**config.mk**
```make
export PLATFORM = ihp-sg13g2
export DESIGN_NAME = snn_config_loader
export DESIGN_NICKNAME = d
export VERILOG_FILES = /design/src/rtl/snn_cfg_pkg.sv /design/src/rtl/snn_cfg_bytebank.sv /design/src/rtl/snn_config_loader.sv
export SDC_FILE = /design/constraint.sdc
export NUM_CORES = 2
export LEC_CHECK = 0
export BUFFER_PORTS_ARGS = -buffer_cell sg13g2_buf_2
export CAP_MARGIN = 20
export CELL_PAD_IN_SITES_DETAIL_PLACEMENT = 0
export CELL_PAD_IN_SITES_GLOBAL_PLACEMENT = 1
export CORE_ASPECT_RATIO = 2
export CORE_UTILIZATION = 46
export CTS_CLUSTER_DIAMETER = 60
export DETAILED_ROUTE_END_ITERATION = 7
export PLACE_DENSITY = 0.8
export SETUP_SLACK_MARGIN = 0.3
export SLEW_MARGIN = 20
export SYNTH_ARGS = -nofsm -noshare
export SYNTH_HDL_FRONTEND = slang
export SYNTH_HIERARCHICAL = 1
export SYNTH_SLANG_ARGS = --single-unit
```
**constraint.sdc**
```tcl
create_clock -name clk -period 2.5 [get_ports clk]
set_clock_uncertainty 0.1 [all_clocks]
set_input_delay 0.25 -clock clk [delete_from_list [all_inputs] [get_ports clk]]
set_output_delay 0.25 -clock clk [all_outputs]
set_load 0.02 [all_outputs]
```
**src/rtl/snn_cfg_pkg.sv**
```systemverilog
// Shared definitions for the SNN configuration loader: region codes, FSM states and network geometry.
package snn_cfg_pkg;

    localparam logic [1:0] REGION_W = 2'd0;
    localparam logic [1:0] REGION_D = 2'd1;
    localparam logic [1:0] REGION_P = 2'd2;

    localparam int unsigned N_SYN1     = 192;
    localparam int unsigned N_SYN2     = 16;
    localparam int unsigned DELAY_BITS = 4;

    typedef enum logic [2:0] {
        IDLE,
        S_ADDR,
        S_LEN,
        S_DATA,
        S_DROP
    } cfg_state_t;

    // Byte size of a region for a given weight precision; 0 marks the illegal region.
    function automatic int unsigned region_bytes(input logic [1:0] region, input int unsigned nbits);
        int unsigned size;
        size = 0;
        case (region)
            REGION_W: size = (N_SYN1 + N_SYN2) * nbits / 8;
            REGION_D: size = (N_SYN1 + N_SYN2) * DELAY_BITS / 8;
            REGION_P: size = (3 * nbits + 7) / 8;
            default:  size = 0;
        endcase
        return size;
    endfunction

endpackage

```
**src/rtl/snn_cfg_bytebank.sv**
```systemverilog
// Byte-addressable register file with flat output; only the low VALID_BITS bits are stored, the rest read as 0.
module snn_cfg_bytebank #(
    parameter int unsigned NBYTES     = 1,
    parameter int unsigned VALID_BITS = 8 * NBYTES
) (
    input  logic                  clk,
    input  logic                  rst_n,
    input  logic                  we,
    input  logic [7:0]            waddr,
    input  logic [7:0]            wdata,
    output logic [VALID_BITS-1:0] q
);

    // Bit-wise write so bits beyond VALID_BITS are never stored.
    always_ff @(posedge clk or negedge rst_n) begin
        if (!rst_n) begin
            q <= '0;
        end else if (we) begin
            for (int unsigned b = 0; b < VALID_BITS; b++) begin
                if (waddr == 8'(b / 8)) begin
                    q[b] <= wdata[b % 8];
                end
            end
        end
    end

endmodule

```
**src/rtl/snn_config_loader.sv**
```systemverilog
// Byte-serial framed configuration loader feeding the weight, delay and scalar-parameter buses of the SNN top.
module snn_config_loader
    import snn_cfg_pkg::*;
#(
    parameter int unsigned Nbits = 4
) (
    input  logic                   clk,
    input  logic                   reset_n,
    input  logic                   in_valid,
    input  logic [7:0]             in_data,
    output logic                   in_ready,
    output logic [208*Nbits-1:0]   weights,
    output logic [831:0]           delays,
    output logic [Nbits-1:0]       threshold,
    output logic [Nbits-1:0]       decay,
    output logic [Nbits-1:0]       refractory_period,
    output logic                   busy,
    output logic                   cfg_done,
    output logic                   cfg_error
);

    localparam int unsigned W_BYTES = region_bytes(REGION_W, Nbits);
    localparam int unsigned D_BYTES = region_bytes(REGION_D, Nbits);
    localparam int unsigned P_BYTES = region_bytes(REGION_P, Nbits);

    cfg_state_t state, state_nxt;
    logic [1:0] region, region_nxt;
    logic [7:0] ptr, ptr_nxt;
    logic [7:0] cnt, cnt_nxt;
    logic       done_nxt;
    logic       error_nxt;
    logic       we_w, we_d, we_p;
    logic [8:0] end_idx;
    logic [8:0] region_size;
    logic [3*Nbits-1:0] p_q;

    assign in_ready = 1'b1;
    assign busy     = (state != IDLE);

    // Range check at 9 bits so ADDR+LEN cannot wrap back into range.
    assign end_idx     = {1'b0, ptr} + {1'b0, in_data};
    assign region_size = 9'(region_bytes(region, Nbits));

    always_ff @(posedge clk or negedge reset_n) begin
        if (!reset_n) begin
            state     <= IDLE;
            region    <= '0;
            ptr       <= '0;
            cnt       <= '0;
            cfg_done  <= 1'b0;
            cfg_error <= 1'b0;
        end else begin
            state     <= state_nxt;
            region    <= region_nxt;
            ptr       <= ptr_nxt;
            cnt       <= cnt_nxt;
            cfg_done  <= done_nxt;
            cfg_error <= error_nxt;
        end
    end

    always_comb begin
        state_nxt  = state;
        region_nxt = region;
        ptr_nxt    = ptr;
        cnt_nxt    = cnt;
        done_nxt   = 1'b0;
        error_nxt  = cfg_error;
        we_w       = 1'b0;
        we_d       = 1'b0;
        we_p       = 1'b0;
        if (in_valid) begin
            case (state)
                IDLE: begin
                    region_nxt = in_data[1:0];
                    state_nxt  = S_ADDR;
                end
                S_ADDR: begin
                    ptr_nxt   = in_data;
                    state_nxt = S_LEN;
                end
                S_LEN: begin
                    cnt_nxt = in_data;
                    if (region_size == '0 || end_idx >= region_size) begin
                        error_nxt = 1'b1;
                        state_nxt = S_DROP;
                    end else begin
                        state_nxt = S_DATA;
                    end
                end
                S_DATA: begin
                    we_w    = (region == REGION_W);
                    we_d    = (region == REGION_D);
                    we_p    = (region == REGION_P);
                    ptr_nxt = ptr + 8'd1;
                    if (cnt == '0) begin
                        done_nxt  = 1'b1;
                        error_nxt = 1'b0;
                        state_nxt = IDLE;
                    end else begin
                        cnt_nxt = cnt - 8'd1;
                    end
                end
                S_DROP: begin
                    if (cnt == '0) begin
                        state_nxt = IDLE;
                    end else begin
                        cnt_nxt = cnt - 8'd1;
                    end
                end
                default: state_nxt = IDLE;
            endcase
        end
    end

    snn_cfg_bytebank #(
        .NBYTES     (W_BYTES),
        .VALID_BITS (8 * W_BYTES)
    ) u_weights (
        .clk   (clk),
        .rst_n (reset_n),
        .we    (we_w),
        .waddr (ptr),
        .wdata (in_data),
        .q     (weights)
    );

    snn_cfg_bytebank #(
        .NBYTES     (D_BYTES),
        .VALID_BITS (8 * D_BYTES)
    ) u_delays (
        .clk   (clk),
        .rst_n (reset_n),
        .we    (we_d),
        .waddr (ptr),
        .wdata (in_data),
        .q     (delays)
    );

    snn_cfg_bytebank #(
        .NBYTES     (P_BYTES),
        .VALID_BITS (3 * Nbits)
    ) u_params (
        .clk   (clk),
        .rst_n (reset_n),
        .we    (we_p),
        .waddr (ptr),
        .wdata (in_data),
        .q     (p_q)
    );

    assign threshold         = p_q[Nbits-1:0];
    assign decay             = p_q[2*Nbits-1:Nbits];
    assign refractory_period = p_q[3*Nbits-1:2*Nbits];

endmodule

```
---- Yosys cells after proc, flatten, opt, wreduce, memory -nomap -nowiden ----
Cells that the tools add are included.
Widths: inputs -> output; s select.
storage, ports and cells
  register bits after elaboration ......... 1699
  latch bits .............................. 0
  memory bits (writable) .................. 0
  bits in read-only memories .............. 0
  bits of input ports ..................... 11
  output and inout bits ................... 1680
  logic and storage cells ................. 579
  memories kept ........................... 0
operators by class
  add/sub/neg operators ................... 3
  multipliers ............................. 0
  div/mod/pow operators ................... 0
  order comparisons ....................... 1
  eq/ne operators ......................... 113
  shift-type cells ........................ 0
  multiplexer cells ....................... 19
  bitwise logic cells ..................... 0
  reduce and logical (&&, ||, !) cells .... 227
operator list
  cell                 count
  $reduce_and 2->1     213
  $eq 8x7->1 const B   40
  $eq 8x6->1 const B   32
  $eq 8x5->1 const B   16
  $eq 8x4->1 const B   8
  $eq 8x3->1 const B   4
  $pmux 8 s2           2
  $eq 8x2->1 const B   2
  $logic_not 8->1      2
  $pmux 7 s2           1
  $pmux 3 s4           1
  $mux 1               11
  $add 8x8->9          1
  $ge 9x9->1           1
  $logic_not 9->1      1
  $add 8x1->8 const B  1
  $eq 8x1->1 const B   1
  $mux 8               1
  $sub 8x1->8 const B  1
  $eq 3x2->1 const B   2
  $mux 3               2
  $ne 2x2->1 const B   3
  $reduce_bool 2->1    3
  $reduce_and 4->1     1
  other kinds (12)     13

---- Depth between registers and ports, before layout ----
  depth in word-level cells ............... 7
  depth in mapped cells ................... 13
  depth with buffers taken out ............ 8

---- Hierarchy ----
The synthesis kept the hierarchy.
by module, submodules not included
  module                           times used  cells each  area each (µm²)  sequential area each (µm²)
  snn_cfg_bytebank (u_delays ...)  2           2054        61105.4          40758.7
  snn_config_loader                1           194         2791.8           1126.7
  snn_cfg_bytebank (u_params)      1           31          890.9            587.9

---- Least setup slack after synthesis ----
No wires, ideal clock.
  kind .................................... register to register
  start point ............................. reg state[0]
  end point ............................... reg u_weights.q[800]
  library setup time ...................... 0.122 ns
  arrival ................................. 1.617 ns
  data required time ...................... 2.278 ns
  setup slack ............................. 0.661 ns
  stages on the path, launching flop included .. 13
  buffers on the path ..................... 5
  period minus slack after synthesis ...... 1.839 ns
  path through ............................ dfrbpq_1 nor2b_2 nand2_1 buf_1 nor4_1 buf_8 nand3b_1 buf_4 or3_1 buf_8 nor2_2 buf_8 mux2_1
between the ends
  word-level cells in the longest chain between the ends .. 4
ends and longest elaborated chain
  element                            RTL line                 RTL
  start, declared                    snn_config_loader.sv:26  cfg_state_t state, state_nxt;
  start signal, assigned             snn_config_loader.sv:53  state <= state_nxt;
  $eq 3x2->1                         snn_config_loader.sv:73  case (state)
  $mux 1                             snn_config_loader.sv:73
  $mux 1                             snn_config_loader.sv:72  if (in_valid) begin
  via we_w                           snn_config_loader.sv:32  logic we_w, we_d, we_p;
  $reduce_and 2->1 (no source line)  -
  end signal, assigned by index      snn_cfg_bytebank.sv:21   q[b] <= wdata[b % 8];
  end, declared                      snn_cfg_bytebank.sv:11   output logic [VALID_BITS-1:0] q
The timed path passes the listed nets, and every way through them passes these cells.
A chain may end at the register's enable or synchronous reset.

---- Worst setup path after layout ----
  start point ............................. in in_valid
  end point ............................... reg u_delays.q[822]
between the ends
  word-level cells in the longest chain between the ends .. 2
ends and longest elaborated chain
  element                            RTL line                 RTL
  start, declared                    snn_config_loader.sv:9   input logic in_valid,
  $mux 1                             snn_config_loader.sv:72
  via we_d                           snn_config_loader.sv:32
  $reduce_and 2->1 (no source line)  -
  end signal, assigned by index      snn_cfg_bytebank.sv:21
  end, declared                      snn_cfg_bytebank.sv:11
The timed path passes the listed nets, and every way through them passes these cells.

==> impl_metrics.toml <==
[run_status]
status = "finished with violations"
violations = "fanout limit"

[setup_path]
critPathArrivalTime_ns = 2.31
ff2ff_path_depth = 10
slowest_delay_ns = 0.42
critical_path_buf_inv_count = 4
path_cells = "buf_2 > dlygate4sd3_1 > and2_2 > nand2_2 > nor3_2 > buf_2 > nand3b_1 > or2_1 > buf_2 > nor2_2 > mux2_1"
cp_max_fo = 8
slowest_stage = "dlygate4sd3_1"
cp_top_family = "simple AND/OR/NAND/NOR gates"
crit_path_frequent_cell = "buf_2"
cp_data_required_time_ns = 2.68
crit_type = "in -> reg"
setup.worst_path.start_class = "primary input"
cp.depth = 11
endpoint_kind = "register"

[finish]
finalNetCount = 6641
area_growth_pct = 22.6
drive_gt1_frac = 0.366
fin_area_um2 = 154000
nFillCells = 12958

[timing]
setup_viol = 0
rsz0062_at_grt = "no"
finalCriticalPeriod_ns = 2.13
timing.fmax_mhz = 469
drv_fanout = 2
hold_viol = 0
min_period_over_period = 0.853
max_slew_margin = 0.809
slew_violations = 0
max_slew.worst_pin.slew_ns = 0.479

[power]
pwr_density_cell_nw_per_um2 = 437
p_leak_nw = 8760
peakVddDrop_mv = 7.61
power_mw = 67.4

[route]
ant_nets = 0
first_pass_iters = 5
vias = 45437
drtIter0Drc = 3127
viasPerCell = 6.83
routed_wl_mm = 368
wl_per_cell_um = 55.3
drc = 0

[global_route]
track_usage = 0.145
grt_pass1_vias = 46566
grt_first_pass_wirelength_mm = 490
overflow = 0
grt_max_degree = 9
antenna_found_initial = 4

[die]
start_util = 0.462
die_y_um = 775
die_area_um2 = 314000
core_um2 = 272000
ios = 1691
num_rows = 195
taps = 0
die_x_um = 405

[clock_tree]
cts_tree = "done"
cts_buffers = 258
cts-root-buf = "buf_16"
clockBufferDepth = 4
cts.sink_count = 1699
htree_levels = 5
clkTransAtPathRegs_ns = 0.02
clk_latency_ns = 0.40

[placed_design]
io_buffer_count = 1689
place_congestion = 0.758
place_area_um2 = 139000
dpl.hpwl_mm = 300

[yosys]
postSynthCellCount = 4333
netlist_area_um2 = 126000
netlist_top_cells_area = "dfrbpq_1, mux2_1, buf_8"
syn-num-nets = 4344
avgSynthCellArea_um2 = 29.1
synth_most_common_cell = "dfrbpq_1"
synth_cell_types = 42
synth_common_cells = "dfrbpq_1, mux2_1, buf_8"
ys_seq_area_frac = 0.661
synth_ff_type = "dfrbpq_1"
synth_seq_cells = 1699
yosys_warnings = 6
yosysTopAreaCellShare = 0.661
synth_top_area_cell = "dfrbpq_1"

[worst_hold_path]
hold_path.class = "in -> reg"
hold_depth = 3

[run]
cap_violations = 0
sequential cells by signal, indices dropped and copies added (netlist names):
signal	count
ptr	8
cfg_done	1
cnt	8
u_weights/q	832
u_delays/q	832
u_params/q	12
state	3
cfg_error	1
region	2
tightest hold or removal path, cell delays in order:
cell     delay (ns)
buf_2          0.11
buf_1          0.20
a22oi_1        0.09
cells in the final DEF (no fill, tap or decap), drive strengths merged:
master       count
a21o             6
a21oi           13
a221oi           2
a22oi           14
and2            26
and3             6
and4             1
antennanp        9
buf           2793
dfrbpq        1699
dlygate4sd3      7
inv             23
mux2          1680
nand2           89
nand2b          16
nand3           10
nand3b           4
nand4            1
nor2           164
nor2b            9
nor3            20
nor4             6
o21ai           26
or2             20
or3              5
or4              2
tiehi            1
xnor2            3
xor2             2
per-layer routing:
layer | vias to the layer above | GRT usage | wire length [um]
Metal1 | 20943 | - | -
Metal5 | - | 0 | 159
Metal4 | 17 | 0.00837 | 12800
Metal3 | 1178 | 0.244 | 175000
Metal2 | 23299 | 0.336 | 180000
kinds of logic after synthesis:
group,after synthesis,share of synthesized area
xor gates and xnor gates,5,0.000576
DFF,1699,0.661
buffers and inverters,508,0.0606
AOI/OAI and AO/OA,61,0.00485
and+or+nand+nor,379,0.0304
other,1,0.0000576
muxes,1680,0.242
report_power, final:
part	internal (mW)	total, mW	switching (mW)
sequential	38.4	39.0	0.568
clock	15.6	23.8	8.16
combinational	1.54	4.61	3.07
total	55.6	67.4	11.8
through the flow:
step,setup slack (ns),TNS (ns),cells,hold WS [ns],util
floorplan,0.661,0,4333,0.181,-
global placement,-0.0106,-0.0669,6246,0.192,0.511
detailed placement,-0.0407,-0.352,6246,0.206,0.511
CTS,0.241,0,6592,0.0416,0.561
global route,0.294,0,6648,0.0483,0.567
finish,0.368,0,6657,0.191,0.567
what timing repair did:
action                                   CTS  global route
cloned                                     0             0
endpoints found under the setup margin  1287          1505
setup buffers                             62            55
hold buffers                               6             1
pin swaps                                 50            48
hold endpoints to repair                   9             1
gates resized for setup                   27            37
area by class of cell:
class                      instances  area, um2  area share
sequential                      1699      83200       0.539
antenna                            9       49.0    0.000317
timing repair buffer            2530      23700       0.153
multi-input combinational       2125      35100       0.227
clock buffer                     270      12200      0.0790
clock inverter                     8       54.4    0.000353
inverter                          15       87.1    0.000564
tie                                1       7.26   0.0000470
worst paths after layout:
check | end | from | slack, ns
min in group asynchronous | cnt[5]$_DFFE_PN0P_ | reset_n | 0.23
min reg2reg | cnt[2]$_DFFE_PN0P_ | cnt[2]$_DFFE_PN0P_ | 0.21
max in group asynchronous | u_delays/q[720]$_DFFE_PN0P_ | reset_n | 1.22
min | cnt[6]$_DFFE_PN0P_ | in_valid | 0.19
max reg2reg | u_delays/q[822]$_DFFE_PN0P_ | state[0]$_DFFE_PN0P_ | 0.37
max | u_delays/q[822]$_DFFE_PN0P_ | in_valid | 0.37
Power figures use the tool's default switching activity.
